This design was run with a modified .lib file in place of the original IHP SG13G2 PDK's. Gate delays, capacitances and power were changed (see the excerpt below), so these are not the results of the original IHP SG13G2. The PDK's .lef, .gds and wire RC files are unchanged.

`src/rtl/key_input_conditioner.sv`:
```
// key_input_conditioner: synchronise and debounce active-low push-buttons into level + press/release strobes; synchronise slide switches.
// Optional macro AUTOREPEAT_EN adds per-key auto-repeat press strobes while a key stays held.
module key_input_conditioner #(
  parameter int N_KEYS          = 2,
  parameter int SW_WIDTH        = 10,
  parameter int DEBOUNCE_CYCLES = 1000,
  parameter int REPEAT_DELAY    = 25000,
  parameter int REPEAT_PERIOD   = 5000
) (
  input  logic                CLOCK_50,
  input  logic                nReset,
  input  logic [N_KEYS-1:0]   KEY_n,
  input  logic [SW_WIDTH-1:0] SW_raw,
  output logic [N_KEYS-1:0]   pressed,
  output logic [N_KEYS-1:0]   press_pulse,
  output logic [N_KEYS-1:0]   release_pulse,
  output logic [SW_WIDTH-1:0] SW_sync
);
  localparam int CW = $clog2(DEBOUNCE_CYCLES + 1);
  localparam logic [CW-1:0] DB_LAST = CW'(DEBOUNCE_CYCLES);
  if (DEBOUNCE_CYCLES < 2 || DEBOUNCE_CYCLES > (1 << 20) || REPEAT_DELAY < 1 || REPEAT_PERIOD < 1) begin : g_bad_param
    $error("key_input_conditioner: parameter out of range");
  end
  logic [N_KEYS-1:0] key_m_q, key_s_q, pressed_q, press_q, release_q;
  logic [SW_WIDTH-1:0] sw_m_q, sw_s_q;
  logic [N_KEYS-1:0][CW-1:0] cnt_q, cnt_d;
  logic [N_KEYS-1:0] key_s, flip, rise, fall, rep_fire;
  assign key_s = ~key_s_q;
  // counter runs only while the synchronised key disagrees with the accepted level
  always_comb begin
    flip  = '0;
    cnt_d = '0;
    for (int i = 0; i < N_KEYS; i++) begin
      flip[i]  = key_s[i] != pressed_q[i] && cnt_q[i] + CW'(1) == DB_LAST;
      cnt_d[i] = (key_s[i] == pressed_q[i] || flip[i]) ? '0 : cnt_q[i] + CW'(1);
    end
  end
  assign rise = flip & ~pressed_q;
  assign fall = flip & pressed_q;
`ifdef AUTOREPEAT_EN
  localparam int RMAX = REPEAT_DELAY > REPEAT_PERIOD ? REPEAT_DELAY : REPEAT_PERIOD;
  localparam int RW = $clog2(RMAX + 1);
  typedef enum logic [1:0] {IDLE, HOLD, REPEAT} rep_state_e;
  rep_state_e st_q [N_KEYS];
  logic [RW-1:0] rcnt_q [N_KEYS];
  // a falling key suppresses any repeat that would land in the release cycle
  always_comb begin
    rep_fire = '0;
    for (int i = 0; i < N_KEYS; i++)
      rep_fire[i] = !fall[i] && st_q[i] != IDLE &&
                    rcnt_q[i] + RW'(1) == (st_q[i] == HOLD ? RW'(REPEAT_DELAY) : RW'(REPEAT_PERIOD));
  end
  always_ff @(posedge CLOCK_50 or negedge nReset) begin
    if (!nReset) begin
      for (int i = 0; i < N_KEYS; i++) begin
        st_q[i]   <= IDLE;
        rcnt_q[i] <= '0;
      end
    end else begin
      for (int i = 0; i < N_KEYS; i++) begin
        st_q[i]   <= fall[i] ? IDLE : rise[i] ? HOLD : rep_fire[i] ? REPEAT : st_q[i];
        rcnt_q[i] <= (st_q[i] == IDLE || rise[i] || fall[i] || rep_fire[i]) ? '0 : rcnt_q[i] + RW'(1);
      end
    end
  end
`else
  assign rep_fire = '0;
`endif
  always_ff @(posedge CLOCK_50 or negedge nReset) begin
    if (!nReset) begin
      key_m_q   <= '1;
      key_s_q   <= '1;
      sw_m_q    <= '0;
      sw_s_q    <= '0;
      cnt_q     <= '0;
      pressed_q <= '0;
      press_q   <= '0;
      release_q <= '0;
    end else begin
      key_m_q   <= KEY_n;
      key_s_q   <= key_m_q;
      sw_m_q    <= SW_raw;
      sw_s_q    <= sw_m_q;
      cnt_q     <= cnt_d;
      pressed_q <= pressed_q ^ flip;
      press_q   <= rise | rep_fire;
      release_q <= fall;
    end
  end
  assign pressed       = pressed_q;
  assign press_pulse   = press_q;
  assign release_pulse = release_q;
  assign SW_sync       = sw_s_q;
endmodule

```
`config.mk`:
```
export PLATFORM = ihp-sg13g2
export DESIGN_NAME = key_input_conditioner
export DESIGN_NICKNAME = d
export VERILOG_FILES = /design/src/rtl/key_input_conditioner.sv
export SDC_FILE = /design/constraint.sdc
export NUM_CORES = 1
export LEC_CHECK = 0
export ABC_CLOCK_PERIOD_IN_PS = 1300
export BUFFER_PORTS_ARGS = -buffer_cell sg13g2_buf_1
export CORE_MARGIN = 20
export CORE_UTILIZATION = 30
export DETAILED_ROUTE_END_ITERATION = 10
export HOLD_SLACK_MARGIN = 0.05
export LIB_FILES = /design/modified/sg13g2_stdcell_typ_1p20V_25C.lib
export PLACE_DENSITY = 0.46
export SLEW_MARGIN = 20
export SYNTH_ARGS = -nofsm -noshare
export SYNTH_HDL_FRONTEND = slang
export SYNTH_SLANG_ARGS = --single-unit
```
`constraint.sdc`:
```
create_clock -name CLOCK_50 -period 1.3 [get_ports CLOCK_50]
set_clock_uncertainty 0.2 [all_clocks]
set_input_delay 0.13 -clock CLOCK_50 [delete_from_list [all_inputs] [get_ports CLOCK_50]]
set_output_delay 0.13 -clock CLOCK_50 [all_outputs]
set_load 0.03 [all_outputs]
```
`ihp-sg13g2_excerpts/config.mk`:
```
# Excerpt of ihp-sg13g2/config.mk
# A value set with ?= is a default, which the design's own settings replace.
export DONT_USE_CELLS += \
sg13g2_lgcp_1 \
sg13g2_sighold \
sg13g2_slgcp_1 \
sg13g2_dfrbp_2
export MIN_ROUTING_LAYER    ?= Metal2
export MAX_ROUTING_LAYER    ?= Metal5
```
`ihp-sg13g2_excerpts/tech.lef`:
```
# Excerpt of ihp-sg13g2/lef/sg13g2_tech.lef
LAYER Metal1
  TYPE ROUTING ;
  DIRECTION HORIZONTAL ;
  PITCH 0.42 ;
  WIDTH 0.16 ;
END Metal1
LAYER Metal2
  TYPE ROUTING ;
  DIRECTION VERTICAL ;
  PITCH 0.48 ;
  WIDTH 0.20 ;
END Metal2
LAYER Metal3
  TYPE ROUTING ;
  DIRECTION HORIZONTAL ;
  PITCH 0.42 ;
  WIDTH 0.20 ;
END Metal3
LAYER Metal4
  TYPE ROUTING ;
  DIRECTION VERTICAL ;
  PITCH 0.48 ;
  WIDTH 0.20 ;
END Metal4
LAYER Metal5
  TYPE ROUTING ;
  DIRECTION HORIZONTAL ;
  PITCH 0.42 ;
  WIDTH 0.20 ;
END Metal5
# Excerpt of ihp-sg13g2/lef/sg13g2_stdcell.lef
SITE CoreSite
  CLASS CORE ;
  SIZE 0.48 BY 3.78 ;
END CoreSite
```
`ihp-sg13g2_excerpts/setRC.tcl`:
```
# Excerpt of ihp-sg13g2/setRC.tcl
# Resistance in kohm and capacitance in pF, per um of wire. Final timing uses extracted values instead.
set_layer_rc -layer Metal2 -resistance 2.53519E-03 -capacitance 1.69121E-04
set_layer_rc -layer Metal3 -resistance 1.54329E-03 -capacitance 1.82832E-04
set_layer_rc -layer Metal4 -resistance 6.31424E-04 -capacitance 1.66454E-04
set_layer_rc -layer Metal5 -resistance 6.84051E-04 -capacitance 8.57431E-05
set_wire_rc -signal -resistance 2.07259E-03 -capacitance 1.73072E-04
set_wire_rc -clock -resistance 2.48603E-03 -capacitance 1.44812E-04
```
`ihp-sg13g2_excerpts/modified/cells.lib`:
```
/* modified .lib: these are not the original PDK's values */
/* Excerpt of the modified library that the flow read. It holds, for a selection of cell families,
   the type with the most instances after synthesis of run 1. Some cells of the worst setup path
   after layout of run 1 are included. Delay tables are given for some arcs of that path, cut to the
   rows and columns near its slews and loads. The other tables are samples, cut to their first index
   points. Other cells, attributes and tables are omitted. */
/* /design/modified/sg13g2_stdcell_typ_1p20V_25C.lib (modified) */
library (sg13g2_stdcell_typ_1p20V_25C) {
  delay_model : table_lookup;
  capacitive_load_unit (1,pf);
  leakage_power_unit : "1pW";
  time_unit : "1ns";
  voltage_unit : "1V";
  nom_voltage : 1.2;
  power_lut_template (POWER_7x7ds1) {
    variable_1 : input_transition_time;
    variable_2 : total_output_net_capacitance;
  }
  lu_table_template (TIMING_DELAY_7x7ds1) {
    variable_1 : input_net_transition;
    variable_2 : total_output_net_capacitance;
  }
  power_lut_template (passive_POWER_7x1ds1) {
    variable_1 : input_transition_time;
  }
  cell (sg13g2_a221oi_1) {
    area : 14.5152;
    cell_leakage_power : 74.1923;
    pin (Y) {
      direction : "output";
      function : "!((A1*A2)+(B1*B2)+C1)";
      timing () {
        related_pin : "A1";
        timing_sense : negative_unate;
        timing_type : combinational;
        cell_rise (TIMING_DELAY_7x7ds1) {
          index_1 ("0.0186, 0.0966, 0.174");
          index_2 ("0.001, 0.0234");
          values ( \
            "0.116401, 0.335012", \
            "0.147299, 0.368202", \
            "0.168744, 0.393221" \
          );
        }
      }
      internal_power () {
        related_pin : "C1";
        rise_power (POWER_7x7ds1) {
          index_1 ("0.0186, 0.0966");
          index_2 ("0.001, 0.0234, 0.039");
          values ( \
            "0.00436318, 0.00472901, 0.00473023", \
            "0.00419543, 0.00444921, 0.0044897" \
          );
        }
      }
    }
    pin (A1) {
      direction : "input";
      capacitance : 0.0034412;
    }
    pin (A2) {
      direction : "input";
      capacitance : 0.00348287;
    }
    pin (B1) {
      direction : "input";
      capacitance : 0.00339245;
    }
    pin (B2) {
      direction : "input";
      capacitance : 0.00350388;
    }
    pin (C1) {
      direction : "input";
      capacitance : 0.00331284;
    }
  }
  cell (sg13g2_and4_1) {
    area : 14.5152;
    cell_leakage_power : 59.2445;
    pin (X) {
      direction : "output";
      function : "(A*B*C*D)";
      timing () {
        related_pin : "A";
        timing_sense : positive_unate;
        timing_type : combinational;
        cell_rise (TIMING_DELAY_7x7ds1) {
          index_1 ("0.0186, 0.0966");
          index_2 ("0.001, 0.0234");
          values ( \
            "0.11037, 0.19075", \
            "0.139544, 0.220591" \
          );
        }
      }
    }
    pin (A) {
      direction : "input";
      capacitance : 0.00258305;
    }
    pin (B) {
      direction : "input";
      capacitance : 0.00272041;
    }
    pin (C) {
      direction : "input";
      capacitance : 0.0027154;
    }
    pin (D) {
      direction : "input";
      capacitance : 0.00272407;
    }
  }
  cell (sg13g2_buf_1) {
    area : 7.2576;
    cell_leakage_power : 41.9205;
    pin (X) {
      direction : "output";
      function : "A";
    }
    pin (A) {
      direction : "input";
      capacitance : 0.00208232;
    }
  }
  cell (sg13g2_buf_2) {
    area : 9.072;
    pin (X) {
      direction : "output";
      function : "A";
      timing () {
        related_pin : "A";
        timing_sense : positive_unate;
        timing_type : combinational;
        cell_rise (TIMING_DELAY_7x7ds1) {
          index_1 ("0.174, 0.3294");
          index_2 ("0.001, 0.0468");
          values ( \
            "0.127152, 0.205663", \
            "0.165015, 0.248094" \
          );
        }
      }
    }
    pin (A) {
      direction : "input";
      capacitance : 0.00240972;
    }
  }
  cell (sg13g2_dfrbpq_1) {
    area : 48.9888;
    cell_leakage_power : 342.046;
    pin (Q) {
      direction : "output";
      function : "IQ";
    }
    pin (CLK) {
      direction : "input";
      capacitance : 0.00279738;
      internal_power () {
        rise_power (passive_POWER_7x1ds1) {
          index_1 ("0.0186, 0.0966");
          values ( \
            "0.00961072, 0.00927463" \
          );
        }
      }
    }
    pin (D) {
      direction : "input";
      capacitance : 0.00143382;
    }
    pin (RESET_B) {
      direction : "input";
      capacitance : 0.00513753;
    }
    ff (IQ,IQN) {
      clear : "RESET_B'";
      clocked_on : "CLK";
      next_state : "D";
    }
  }
  cell (sg13g2_dfrbpq_2) {
    area : 50.8032;
    pin (Q) {
      direction : "output";
      function : "IQ";
      timing () {
        related_pin : "CLK";
        timing_sense : non_unate;
        timing_type : rising_edge;
        cell_rise (TIMING_DELAY_7x7ds1) {
          index_1 ("0.0186, 0.0966, 0.174");
          index_2 ("0.001, 0.0468, 0.078");
          values ( \
            "0.184227, 0.26317, 0.311084", \
            "0.225531, 0.304464, 0.352342", \
            "0.253787, 0.332702, 0.380535" \
          );
        }
      }
    }
    pin (CLK) {
      direction : "input";
      capacitance : 0.00280685;
    }
    pin (D) {
      direction : "input";
      capacitance : 0.00143751;
    }
    pin (RESET_B) {
      direction : "input";
      capacitance : 0.00518203;
    }
    ff (IQ,IQN) {
      clear : "RESET_B'";
      clocked_on : "CLK";
      next_state : "D";
    }
  }
  cell (sg13g2_inv_1) {
    area : 5.4432;
    cell_leakage_power : 47.2524;
    pin (Y) {
      direction : "output";
      function : "!(A)";
      timing () {
        related_pin : "A";
        timing_sense : negative_unate;
        timing_type : combinational;
        cell_rise (TIMING_DELAY_7x7ds1) {
          index_1 ("0.0186, 0.0966, 0.174");
          index_2 ("0.001, 0.0234, 0.039");
          values ( \
            "0.0197421, 0.081501, 0.123012", \
            "0.0382401, 0.122284, 0.165448", \
            "0.0474809, 0.154589, 0.202788" \
          );
        }
      }
    }
    pin (A) {
      direction : "input";
      capacitance : 0.00240866;
    }
  }
  cell (sg13g2_mux2_1) {
    area : 18.144;
    cell_leakage_power : 113.316;
    pin (X) {
      direction : "output";
      function : "(!S*A0)+(S*A1)";
      timing () {
        related_pin : "A0";
        timing_sense : positive_unate;
        timing_type : combinational;
        cell_rise (TIMING_DELAY_7x7ds1) {
          index_1 ("0.0186, 0.0966");
          index_2 ("0.001, 0.0234, 0.039");
          values ( \
            "0.113533, 0.215019, 0.278809", \
            "0.164568, 0.266532, 0.330461" \
          );
        }
      }
    }
    pin (A0) {
      direction : "input";
      capacitance : 0.00347569;
    }
    pin (A1) {
      direction : "input";
      capacitance : 0.00360576;
    }
    pin (S) {
      direction : "input";
      capacitance : 0.00631289;
    }
  }
  cell (sg13g2_nand3_1) {
    area : 9.072;
    cell_leakage_power : 33.1302;
    pin (Y) {
      direction : "output";
      function : "!(A*B*C)";
    }
    pin (A) {
      direction : "input";
      capacitance : 0.00262059;
    }
    pin (B) {
      direction : "input";
      capacitance : 0.00273864;
    }
    pin (C) {
      direction : "input";
      capacitance : 0.00271104;
    }
  }
  cell (sg13g2_nand4_1) {
    area : 10.8864;
    pin (Y) {
      direction : "output";
      function : "!(A*B*C*D)";
      timing () {
        related_pin : "C";
        timing_sense : negative_unate;
        timing_type : combinational;
        cell_fall (TIMING_DELAY_7x7ds1) {
          index_1 ("0.0186, 0.0966");
          index_2 ("0.001, 0.0234");
          values ( \
            "0.0894844, 0.290539", \
            "0.118469, 0.324425" \
          );
        }
      }
    }
    pin (A) {
      direction : "input";
      capacitance : 0.00261264;
    }
    pin (B) {
      direction : "input";
      capacitance : 0.00273941;
    }
    pin (C) {
      direction : "input";
      capacitance : 0.00275645;
    }
    pin (D) {
      direction : "input";
      capacitance : 0.0027294;
    }
  }
  cell (sg13g2_nor2_1) {
    area : 7.2576;
    cell_leakage_power : 49.7541;
    pin (Y) {
      direction : "output";
      function : "!(A+B)";
    }
    pin (A) {
      direction : "input";
      capacitance : 0.00340556;
    }
    pin (B) {
      direction : "input";
      capacitance : 0.00326935;
    }
  }
  cell (sg13g2_nor3_1) {
    area : 9.072;
    pin (Y) {
      direction : "output";
      function : "!(A+B+C)";
      timing () {
        related_pin : "B";
        timing_sense : negative_unate;
        timing_type : combinational;
        cell_fall (TIMING_DELAY_7x7ds1) {
          index_1 ("0.0186, 0.0966");
          index_2 ("0.001, 0.0234, 0.039");
          values ( \
            "0.0366627, 0.102926, 0.14761", \
            "0.0744106, 0.165376, 0.213357" \
          );
        }
      }
    }
    pin (A) {
      direction : "input";
      capacitance : 0.0033723;
    }
    pin (B) {
      direction : "input";
      capacitance : 0.00338493;
    }
    pin (C) {
      direction : "input";
      capacitance : 0.00324661;
    }
  }
  cell (sg13g2_o21ai_1) {
    area : 9.072;
    cell_leakage_power : 53.1888;
    pin (Y) {
      direction : "output";
      function : "!((A1+A2)*B1)";
      timing () {
        related_pin : "A1";
        timing_sense : negative_unate;
        timing_type : combinational;
        cell_rise (TIMING_DELAY_7x7ds1) {
          index_1 ("0.0186, 0.0966");
          index_2 ("0.001, 0.0234");
          values ( \
            "0.0748625, 0.250462", \
            "0.10679, 0.286756" \
          );
        }
      }
    }
    pin (A1) {
      direction : "input";
      capacitance : 0.00364127;
    }
    pin (A2) {
      direction : "input";
      capacitance : 0.00360785;
    }
    pin (B1) {
      direction : "input";
      capacitance : 0.0034664;
    }
  }
  cell (sg13g2_or3_1) {
    area : 12.7008;
    cell_leakage_power : 57.3038;
    pin (X) {
      direction : "output";
      function : "(A+B+C)";
      timing () {
        related_pin : "A";
        timing_sense : positive_unate;
        timing_type : combinational;
        cell_rise (TIMING_DELAY_7x7ds1) {
          index_1 ("0.0186, 0.0966");
          index_2 ("0.001, 0.0234");
          values ( \
            "0.0645564, 0.132197", \
            "0.105442, 0.173477" \
          );
        }
      }
      internal_power () {
        related_pin : "C";
        rise_power (POWER_7x7ds1) {
          index_1 ("0.0186, 0.0966, 0.174");
          index_2 ("0.001, 0.0234");
          values ( \
            "0.00563337, 0.00608417", \
            "0.00535697, 0.00569289", \
            "0.00528832, 0.00551036" \
          );
        }
      }
    }
    pin (A) {
      direction : "input";
      capacitance : 0.00300931;
    }
    pin (B) {
      direction : "input";
      capacitance : 0.00293205;
    }
    pin (C) {
      direction : "input";
      capacitance : 0.00278757;
    }
  }
  cell (sg13g2_xnor2_1) {
    area : 14.5152;
    cell_leakage_power : 99.3312;
    pin (Y) {
      direction : "output";
      function : "!(A^B)";
      timing () {
        related_pin : "A";
        timing_sense : non_unate;
        timing_type : combinational;
        cell_rise (TIMING_DELAY_7x7ds1) {
          index_1 ("0.0186, 0.0966");
          index_2 ("0.001, 0.0234");
          values ( \
            "0.0815942, 0.279622", \
            "0.122907, 0.327875" \
          );
        }
      }
    }
    pin (A) {
      direction : "input";
      capacitance : 0.00505961;
    }
    pin (B) {
      direction : "input";
      capacitance : 0.00457948;
    }
  }
}
```
Results with the modified .lib:
[Use of the excerpt's cells after synthesis of run 1]
Instances and area
  dfrbpq_1: count 50, total area 2449.4 um2
  inv_1: count 9, total area 49.0 um2
  a221oi_1: count 8, total area 116.1 um2
  or3_1: count 8, total area 101.6 um2
  o21ai_1: count 8, total area 72.6 um2
  nand3_1: count 7, total area 63.5 um2
  nor2_1: count 7, total area 50.8 um2
  nor3_1: count 6, total area 54.4 um2
  and4_1: count 5, total area 72.6 um2
  xnor2_1: count 5, total area 72.6 um2
  nand4_1: count 5, total area 54.4 um2
  mux2_1: count 2, total area 36.3 um2
  buf_1: count 2, total area 14.5 um2
  buf_2: count 1, total area 9.1 um2
  types not in the excerpt (12): count 28, total area 323.0 um2
  total: count 151, total area 3539.9 um2

[Worst setup path after layout of run 1, arc by arc]
With extracted wires. A load is pins plus wire; the timer also models wire resistance, so a delay can differ from the table's value at that load.
Start of the path
  path type: register -> register
  clock arrival at the launching flip-flop: 0.2485 ns
Arc by arc
  dfrbpq_2: pins CLK -> Q, transitions rise -> rise, wire delay to the input 0.0000 ns, slew at the input 0.0544 ns, output load 0.0102 pF, arc delay 0.2191 ns
  nand4_1: pins C -> Y, transitions rise -> fall, wire delay to the input 0.0001 ns, slew at the input 0.0386 ns, output load 0.0117 pF, arc delay 0.1935 ns
  nor4_2: pins D -> Y, transitions fall -> rise, wire delay to the input 0.0002 ns, slew at the input 0.1800 ns, output load 0.0120 pF, arc delay 0.2345 ns
  buf_2: pins A -> X, transitions rise -> rise, wire delay to the input 0.0001 ns, slew at the input 0.2382 ns, output load 0.0201 pF, arc delay 0.1763 ns
  buf_8: pins A -> X, transitions rise -> rise, wire delay to the input 0.0002 ns, slew at the input 0.0621 ns, output load 0.0315 pF, arc delay 0.0960 ns
  nor3_1: pins B -> Y, transitions rise -> fall, wire delay to the input 0.0001 ns, slew at the input 0.0325 ns, output load 0.0039 pF, arc delay 0.0525 ns
At the end point
  arrival time: 1.2210 ns
  required time: 1.2124 ns
  setup slack: -0.0086 ns

Results with the modified .lib:
==> results of run 1 <==
-- synthesized netlist by cell type (all sizes together) (5+ instances only) --
cell type,number
o21ai,8
nand3,7
inv,9
or3,8
xnor2,5
nor3,6
xor2,5
nand4,5
nand2,5
nor2,7
a221oi,8
and4,5
dfrbpq,50
-- per-stage QoR --
step                setup WS (ns)  utilization  setup TNS (ns)  instance area (sq um)  hold slack (ns)
floorplan                 -0.0404            -          -0.159                   3570          -0.0345
global placement          -0.0134        0.357         -0.0235                   4080          0.00281
detailed placement        -0.0400        0.357          -0.162                   4080          0.00326
CTS                      0.000188        0.414               0                   4730            0.143
global route              -0.0636        0.417          -0.536                   4760            0.141
finish                   -0.00862        0.417         -0.0284                   4760            0.143
-- registers in the layout, indices dropped and copies added (netlist names) --
| register | flops |
|---|---|
| key_s_q | 2 |
| press_pulse | 2 |
| pressed | 2 |
| cnt_q | 20 |
| key_m_q | 2 |
| release_pulse | 2 |
| SW_sync | 10 |
| sw_m_q | 10 |
-- worst register-to-register path: stages (launching register included) --
cell	delay, ns
dfrbpq_2	0.22
nand4_1	0.19
nor4_2	0.23
buf_2	0.18
buf_8	0.10
nor3_1	0.05
-- path summary, 6_finish.rpt --
check	start	end	slack, ns
setup / recovery	cnt_q[7]$_DFF_PN0_	cnt_q[0]$_DFF_PN0_	-0.009
hold / removal	pressed[1]$_DFF_PN0_	release_pulse[1]$_DFF_PN0_	0.14
setup reg to reg	cnt_q[7]$_DFF_PN0_	cnt_q[0]$_DFF_PN0_	-0.009
hold reg to reg	pressed[1]$_DFF_PN0_	release_pulse[1]$_DFF_PN0_	0.14
max in group asynchronous	nReset	press_pulse[1]$_DFF_PN0_	0.20
min in group asynchronous	nReset	SW_sync[6]$_DFF_PN0_	0.38
-- cell families after synthesis --
group,count (synthesis),share of synthesized area
xor+xnor,10,0.0410
compound gates,19,0.0620
flops,50,0.692
simple gates,57,0.170
mux,2,0.0103
buf+inv,13,0.0246
-- power by group through the flow --
| stage | Clock [W] | Combinational [W] | Sequential, W |
|---|---|---|---|
| floorplan | 0 | 0.0000247 | 0.00188 |
| global placement | 0 | 0.000119 | 0.00186 |
| detailed placement | 0 | 0.000121 | 0.00186 |
| CTS | 0.00100 | 0.000187 | 0.00184 |
| global route | 0.00105 | 0.000199 | 0.00184 |
| finish | 0.000978 | 0.000187 | 0.00184 |
-- timing repair --
action | 4_1_cts | 5_1_grt
cloned | 0 | 0
resized for setup | 2 | 6
hold buffers | 25 | 0
pin swaps | 3 | 5
endpoints found under the setup margin | 13 | 20
setup buffers | 1 | 2
hold endpoints to repair | 27 | 0
-- routing by layer --
layer | share of wire | routed length (microns) | GRT usage | up-vias
Metal5 | 0 | 0 | 0 | -
Metal4 | 0.018 | 109 | 0.000638 | 0
Metal3 | 0.35 | 2070 | 0.0487 | 29
Metal2 | 0.63 | 3720 | 0.111 | 647
Metal1 | - | - | - | 792
-- cell type report --
cell class / count / area, sq um
fill: 677 / 6670
sequential: 50 / 2460
multi-input combinational: 88 / 1030
timing repair buffer: 95 / 1000
clock buffer: 16 / 225
inverter: 9 / 49.0
==> key figures, run 1 <==
Worst setup path
  – Worst path required time: around 1.2 ns
  – Crit start category: flop
  – CP peak stage delay: 0.23 ns
  – Top delay family on crit path: simple AND/OR/NAND/NOR gates
  – Data arrival time of the worst path: ~1.2 ns
  – Worst path slowest cell: nor4_2
  – Worst Reg2Reg Path Length in Cells: 5
  – Crit path kind: flop to flop
  – WP buf/inv: 2
  – Crit path depth: 5
  – Worst setup EP type: flop
  – Worst-path maximum fanout: 6
  – Worst-path cell chain: nand4_1 > nor4_2 > buf_2 > buf_8 > nor3_1

Synthesis
  – Largest cells by area after synthesis: dfrbpq_1 69%, a221oi_1 3.3%, or3_1 2.9%
  – Yosys top cell area share: 0.692
  – Mapped Area: 3540 sq um
  – Netlist cell types: 26
  – Synth Area per Inst: 23.4 sq um
  – Total number of yosys warnings: 1
  – Syn Nets: 165
  – Primary FF master, synth: dfrbpq_1
  – Cells after Synth: 151
  – Sequential-to-total area share from yosys stat: 0.692
  – Yosys top cell by area: dfrbpq_1
  – Seq cells post-synth: 50

Pwr
  – Reg power frac: 0.612
  – Clock share of power: 0.326
  – Comb power frac: 0.062
  – Psw: 0.000408 W
  – Maximum vdd ir drop: between 0.006 and 0.007 V
  – Total power: 0.00300 W
  – Leakage: about 220 nW
  – Int Pwr: 0.00259 W
  – Switching share of power: 0.136
  – P per Cell Area: 631 nW/um^2

Global routing
  – First-pass GRT wire length: 9.31 mm
  – Global route overflow: 0
  – Largest net degree at the start of global routing: 9
  – Vias in the first global route: 1502
  – Initial antenna violation count: 0
  – GRT Total Usage: 0.0380

Outcome
  – Status: complete, but fails checks
  – Failing checks: negative setup slack

Die
  – Placeable Area: 11400 sq um
  – Die Height: 149 microns
  – Chip width: 149 microns
  – Num rows: 28
  – Tap Cells: 0
  – Die area: 22100 sq um
  – Initial core utilization: 0.310
  – I/O pins: 30

Timing
  – Slew HR: 0.905
  – Slew @ Worst Pin: 0.238 ns
  – Final setup violation count: 5
  – Tcrit/Tclk final: 1.01
  – Fin. Hold Viols: 0
  – Max-fanout violation count: 0
  – Final worst-path setup slack: -0.00862 ns
  – Min cycle time layout: 1.31 ns
  – RSZ-0062 raised after global routing: yes
  – Highest clock rate: 764 MHz
  – Slew Limit Fails: 0

Clock network
  – CTS max path bufs: 2
  – Clock Sinks: 50
  – Clock buffer count from CTS: 9
  – TritonCTS clock tree: done
  – Clk Tree Root Cell: buf_4
  – Depth of the CTS H-tree: 3
  – Clock Pin Slew Worst Setup and Hold Paths: 0.05 ns
  – Worst-Skew Late Latency: 0.25 ns

Drt
  – First-pass DRT Iterations: 4
  – WL per Instance: ~23 microns
  – Initial drt markers: 60
  – Wirelength, routed: 5.90 mm
  – DRC: 0
  – Antenna viol nets, final: 0
  – Vias/cell: 5.69
  – Vias: about 1500

Placement
  – I/O Buffers: 29
  – Dpl cells: 214
  – Final GP Congestion: 0.467
  – HPWL Detailed: 4.40 mm

Final layout
  – Share of cells above drive strength 1: 0.155
  – Most common cell after layout, fill and taps aside: buf_1
  – Nets: 267
  – Area delta synth->final: 34.5%
  – Most frequent cells in the layout: 56 x buf_1, 45 x dfrbpq_1, 25 x dlygate4sd3_1, 18 x buf_4
  – Finished Layout Cells: roughly 260
  – # diodes: 0

Min path
  – Hold Path Cell Cnt: 1
  – HP Class: flop to flop

Run
  – Max-Cap Viols: 0
(Power assumes the default switching activity.)
==> inputs of run 2 (changes only) <==
--- a/config.mk
+++ b/config.mk
@@ -17,3 +17,4 @@
 export SYNTH_ARGS = -nofsm -noshare
 export SYNTH_HDL_FRONTEND = slang
 export SYNTH_SLANG_ARGS = --single-unit
+export TNS_END_PERCENT = 10
Results with the modified .lib:
==> key figures, run 2 (synthesis gave the netlist of run 1 again) <==
Worst setup path
  – Data arrival time of the worst path: 1.18 ns (-0.04 ns)
  – Worst path slowest cell: dfrbpq_1
  – WP buf/inv: 2 (unchanged)
  – Worst path required time: 1.18 ns (-0.03 ns)
  – CP peak stage delay: 0.21 ns (-0.02 ns)
  – Crit start category: flop
  – Crit path kind: flop to flop
  – Top delay family on crit path: simple AND/OR/NAND/NOR gates
  – Worst setup EP type: flop
  – Worst-path maximum fanout: 7 (+1)
  – Worst-path cell chain: buf_1 > nand4_1 > buf_2 > or3_1 > a221oi_1

Min path
  – HP Class: flop to flop

Pwr
  – Comb power frac: 0.067 (+0.005)
  – Psw: 0.000402 W (-1.4%)
  – Maximum vdd ir drop: 0.00357 V (-48%)
  – Int Pwr: 0.00235 W (-9.5%)
  – Switching share of power: 0.146 (+0.0103)
  – P per Cell Area: 586 nW/um^2 (-7.1%)
  – Leakage: 217 nW (-0.26%)
  – Reg power frac: 0.668 (+0.056)
  – Clock share of power: 0.265 (-0.061)

Run
  – Max-Cap Viols: 0 (unchanged)

Final layout
  – Nets: 271 (+1.5%)
  – Most frequent cells in the layout: 56 x buf_1, 47 x dfrbpq_1, 25 x dlygate4sd3_1, 15 x inv_1, 15 x buf_2
  – Most common cell after layout, fill and taps aside: buf_1
  – # diodes: 0 (unchanged)
  – Top reg by flops: cnt_q
  – Final Core Density: 0.411 (-0.00571)
  – Area delta synth->final: 32.7%
  – Share of cells above drive strength 1: 0.130 (-0.0248)
  – Max reg flops: 20 (unchanged)

Drt
  – Initial drt markers: 34 (-43%)
  – DRC: 0 (unchanged)
  – Vias: 1461 (-0.48%)
  – WL per Instance: 22.7 microns (-0.55%)
  – Antenna viol nets, final: 0 (unchanged)
  – Wire length on Metal2: 3.82 mm (+2.8%)
  – Wirelength, routed: 5.93 mm (+0.61%)
  – Vias/cell: 5.60 (-1.6%)
  – Detail Route Metal3 WL: 2.05 mm (-0.58%)
  – DR top layer: Metal4
  – First-pass DRT Iterations: 4 (unchanged)
  – WL Metal4: 52 microns (-52%)

Clock network
  – Clock Pin Slew Worst Setup and Hold Paths: 0.06 ns (about the same)
  – Depth of the CTS H-tree: 3 (unchanged)
  – CTS max path bufs: 2 (unchanged)
  – Worst-Skew Late Latency: 0.25 ns (about the same)
  – Clock buffer count from CTS: 9 (unchanged)
  – Clk Tree Root Cell: buf_4
  – TritonCTS clock tree: done
  – Clock Sinks: 50 (unchanged)

Die
  – Die Height: 149 microns (unchanged)
  – Initial core utilization: 0.310 (unchanged)
  – Tap Cells: 0 (unchanged)
  – Num rows: 28 (unchanged)
  – Placeable Area: 11400 sq um (unchanged)
  – Chip width: 149 microns (unchanged)
  – I/O pins: 30 (unchanged)
  – Die area: 22100 sq um (unchanged)

Placement
  – Final GP Congestion: 0.475 (+1.7%)
  – I/O Buffers: 29 (unchanged)
  – HPWL Detailed: 4.36 mm (-0.87%)

Timing
  – Highest clock rate: 771 MHz (+0.86%)
  – Slew @ Worst Pin: 0.273 ns (+0.0346 ns)
  – Final hold slack: 0.136 ns (-0.00745 ns)
  – Fin. Hold Viols: 0 (unchanged)
  – Tcrit/Tclk final: 0.998 (-0.00860)
  – Slew Limit Fails: 0 (unchanged)
  – Max-fanout violation count: 0 (unchanged)
  – Min cycle time layout: 1.30 ns (-0.0112 ns)
  – Final setup violation count: 0 (-5)
  – Slew HR: 0.891 (-0.0138)
  – RSZ-0062 raised after global routing: yes

Global routing
  – First-pass GRT wire length: 9.78 mm (+5.1%)
  – Vias in the first global route: 1574 (+4.8%)
  – GRT Total Usage: 0.0401 (+0.00211)
  – Largest net degree at the start of global routing: 9 (unchanged)
  – Global route overflow: 0 (unchanged)
  – Initial antenna violation count: 0 (unchanged)

Outcome
  – Status: finished, final reports clean
-- run 2: cell count changes in the layout (fill, tap and decap cells not counted), sizes merged --
cell | before | now
buf | 86 | 83
inv | 9 | 15
-- run 2: power by group through the flow --
stage	clock, W	sequential (W)	combinational, W
after floorplan	0	0.00188	0.0000216
after global placement	0	0.00186	0.000114
after detailed placement	0	0.00186	0.000118
after CTS	0.000746	0.00184	0.000183
after global routing	0.000804	0.00184	0.000197
final	0.000729	0.00184	0.000184
-- run 2: stage by stage --
stage	power (W)	cells	worst slack [ns]	TNS, ns	area [sq um]
2_1_floorplan	0.00190	151	-0.0404	-0.176	3540
3_5_place_dp	0.00198	218	-0.0480	-0.340	4080
6_report	0.00275	261	0.00255	0	4700
4_1_cts	0.00276	259	-0.0136	-0.0202	4660
3_3_place_gp	0.00197	218	0.0107	0	4080
5_1_grt	0.00284	261	-0.0899	-0.952	4700
-- run 2: area by class of cell --
type / instances / area (sq um)
Clock buffer: 9 / 131
Clock inverter: 6 / 32.7
Fill cell: 695 / 6740
Inverter: 9 / 49.0
Multi-Input combinational cell: 88 / 1010
Sequential cell: 50 / 2450
Timing Repair Buffer: 99 / 1020
-- run 2: path summary, 6_finish.rpt --
path                                           start  slack [ns]                         end  cells past startpoint
worst max-delay path              cnt_q[2]$_DFF_PN0_       0.003          cnt_q[6]$_DFF_PN0_                      5
worst min-delay path            pressed[1]$_DFF_PN0_        0.14  release_pulse[1]$_DFF_PN0_                      1
worst max register to register    cnt_q[2]$_DFF_PN0_       0.003          cnt_q[6]$_DFF_PN0_                      5
worst min register to register  pressed[1]$_DFF_PN0_        0.14  release_pulse[1]$_DFF_PN0_                      1
max in group asynchronous                     nReset        0.15          cnt_q[5]$_DFF_PN0_                      4
min in group asynchronous                     nReset        0.44         cnt_q[18]$_DFF_PN0_                      2
-- run 2: per-layer routing --
layer   global-route usage  vias up
Metal5                   0        -
Metal4                   0        0
Metal3              0.0519       19
Metal2               0.117      639
Metal1                   -      803
-- run 2: what timing repair did --
action | CTS | global route
gates resized for setup | 3 | 10
endpoints found under the hold margin | 26 | 0
hold buffers | 25 | 0
gates cloned | 0 | 0
setup buffers | 1 | 2
pin swaps | 4 | 5
setup endpoints to repair | 15 | 19
==> inputs of run 3 (changes only) <==
--- a/config.mk
+++ b/config.mk
@@ -9,6 +9,7 @@
 export BUFFER_PORTS_ARGS = -buffer_cell sg13g2_buf_1
 export CORE_MARGIN = 20
 export CORE_UTILIZATION = 30
+export CTS_BUF_LIST = sg13g2_buf_2
 export DETAILED_ROUTE_END_ITERATION = 10
 export HOLD_SLACK_MARGIN = 0.05
 export LIB_FILES = /design/modified/sg13g2_stdcell_typ_1p20V_25C.lib
Results with the modified .lib:
==> key figures, run 3 (synthesis gave the netlist of run 1 again) <==
Drt
  – Initial drt markers: 34 (unchanged)
  – WL per Instance: 22.4 microns (-1.5%)
  – WL Metal4: 28 microns (-46%)
  – Detail Route Metal3 WL: 2.06 mm (+0.39%)
  – Wire length on Metal2: 3.75 mm (-1.8%)
  – Vias/cell: 5.52 (-1.3%)
  – DR top layer: Metal4
  – Antenna viol nets, final: 0 (unchanged)
  – Vias: 1442 (-1.3%)
  – Wirelength, routed: 5.84 mm (-1.5%)
  – First-pass DRT Iterations: 4 (unchanged)
  – DRC: 0 (unchanged)

Final layout
  – Most frequent cells in the layout: 56 x buf_1, 47 x dfrbpq_1, 25 x dlygate4sd3_1, 23 x buf_2, 15 x inv_1
  – Share of cells above drive strength 1: 0.138 (+0.00766)
  – Area delta synth->final: 31.7%
  – Most common cell after layout, fill and taps aside: buf_1
  – Max reg flops: 20 (unchanged)
  – Finished Layout Cells: 261 (unchanged)
  – Final Core Density: 0.408 (-0.00286)
  – # diodes: 0 (unchanged)
  – Top reg by flops: cnt_q
  – Nets: 271 (unchanged)

Worst setup path
  – Worst-path cell chain: buf_1 > nand4_1 > buf_2 > or3_1 > a221oi_1
  – Crit path kind: flop to flop
  – Crit path to: cnt_q[6]$_DFF_PN0_
  – Top delay family on crit path: simple AND/OR/NAND/NOR gates
  – Worst Reg2Reg Path Length in Cells: 5 (unchanged)
  – Worst setup EP type: flop
  – Reg2reg start: cnt_q[2]$_DFF_PN0_
  – Crit path depth: 5 (unchanged)
  – Worst reg-to-reg setup slack: -0.01 ns (-0.02 ns)
  – Worst path slowest cell: dfrbpq_1
  – WP buf/inv: 2 (unchanged)
  – Worst-path maximum fanout: 7 (unchanged)
  – CP Launch Point: cnt_q[2]$_DFF_PN0_
  – RR Endpoint: cnt_q[6]$_DFF_PN0_
  – Crit start category: flop
  – Worst path required time: 1.21 ns (+0.03 ns)
  – Data arrival time of the worst path: 1.23 ns (+0.05 ns)
  – CP peak stage delay: 0.23 ns (+0.02 ns)

Global routing
  – Global route overflow: 0 (unchanged)
  – GRT Total Usage: 0.0400 (-0.0000460)
  – First-pass GRT wire length: 9.84 mm (+0.59%)
  – Initial antenna violation count: 0 (unchanged)
  – Vias in the first global route: 1565 (-0.57%)
  – Largest net degree at the start of global routing: 9 (unchanged)

Clock network
  – Worst-Skew Late Latency: 0.28 ns (+0.03 ns)
  – Clock buffer count from CTS: 9 (unchanged)
  – TritonCTS clock tree: done
  – Clk Tree Root Cell: buf_2
  – CTS max path bufs: 2 (unchanged)
  – Depth of the CTS H-tree: 3 (unchanged)
  – Clock Sinks: 50 (unchanged)
  – Clock Pin Slew Worst Setup and Hold Paths: 0.09 ns (+0.03 ns)

Timing
  – Tcrit/Tclk final: 1.01 (+0.0118)
  – Final setup violation count: 3 (+3)
  – Slew Limit Fails: 0 (unchanged)
  – RSZ-0062 raised after global routing: yes
  – Final worst-path setup slack: -0.0128 ns (-0.0154 ns)
  – Highest clock rate: 762 MHz (-1.2%)
  – Max-fanout violation count: 0 (unchanged)
  – Min cycle time layout: 1.31 ns (+0.0154 ns)
  – Setup tns final: -0.0187 ns (-0.0187 ns)
  – Slew @ Worst Pin: 0.272 ns (-0.00128 ns)
  – Slew HR: 0.892 (about the same)
  – Fin. Hold Viols: 0 (unchanged)

Die
  – Initial core utilization: 0.310 (unchanged)
  – Num rows: 28 (unchanged)
  – I/O pins: 30 (unchanged)
  – Chip width: 149 microns (unchanged)
  – Placeable Area: 11400 sq um (unchanged)
  – Die Height: 149 microns (unchanged)
  – Tap Cells: 0 (unchanged)
  – Die area: 22100 sq um (unchanged)

Pwr
  – Maximum vdd ir drop: 0.00421 V (+18%)
  – P per Cell Area: 545 nW/um^2 (-7.0%)
  – Leakage: 217 nW (+0.15%)

Min path
  – HP Class: flop to flop

Placement
  – I/O Buffers: 29 (unchanged)
  – Pre-CTS setup slack: -0.0480 ns (unchanged)
  – Dpl cells: 218 (unchanged)
  – Final GP Congestion: 0.475 (unchanged)
  – HPWL Detailed: 4.36 mm (unchanged)

Run
  – Max-Cap Viols: 0 (unchanged)

Outcome
  – Status: complete, but fails checks
  – Failing checks: negative setup slack
[run 3: timing repair]
item / CTS / global route
resized for setup: 3 / 11
pin swaps: 8 / 0
endpoints found under the setup margin: 16 / 19
hold buffers: 25 / 0
setup buffers: 3 / 0
hold endpoints to repair: 27 / 0
[run 3: layer usage]
metal   up-vias  track usage
Metal5        -            0
Metal4        0            0
Metal1      799            -
Metal2      637        0.117
Metal3        6       0.0516
[run 3: how the worst min path moves through the flow]
stage	start	slack (ns)	depth (start not counted)	end
global placement	sw_m_q[4]$_DFF_PN0_	0.003	0	SW_sync[4]$_DFF_PN0_
floorplan	SW_raw[0]	-0.03	0	sw_m_q[0]$_DFF_PN0_
global route	SW_raw[1]	0.09	2	sw_m_q[1]$_DFF_PN0_
detailed placement	key_m_q[0]$_DFF_PN1_	0.003	0	key_s_q[0]$_DFF_PN1_
finish	cnt_q[0]$_DFF_PN0_	0.13	1	cnt_q[0]$_DFF_PN0_
CTS	SW_raw[6]	0.12	2	sw_m_q[6]$_DFF_PN0_
[run 3: cell type report]
cell class              instances  area, sq um
clock inverters                 6         32.7
repair buffers                 99         1030
multi-input cells              88         1020
flip-flops and latches         50         2450
fillers                       701         6770
clock buffers                   9         81.6
inverters                       9         49.0
[run 3: per-stage QoR]
stage / area [sq um] / hold WS (ns) / total power, W
floorplan: 3540 / -0.0345 / 0.00190
global placement: 4080 / 0.00337 / 0.00197
detailed placement: 4080 / 0.00325 / 0.00198
CTS: 4640 / 0.118 / 0.00256
global route: 4660 / 0.0886 / 0.00263
finish: 4660 / 0.134 / 0.00254
[run 3: where the power goes]
| group | switching, W | internal (W) | total, W |
|---|---|---|---|
| Combinational | 0.0000670 | 0.000115 | 0.000182 |
| Clock | 0.000307 | 0.000228 | 0.000535 |
| Sequential | 0.0000108 | 0.00181 | 0.00183 |
[run 3: worst reg2reg max path, stage delays in order, from the launching register on]
cell and delay [ns]:
dfrbpq_1 0.23, buf_1 0.11, nand4_1 0.13, buf_2 0.16
or3_1 0.16, a221oi_1 0.16
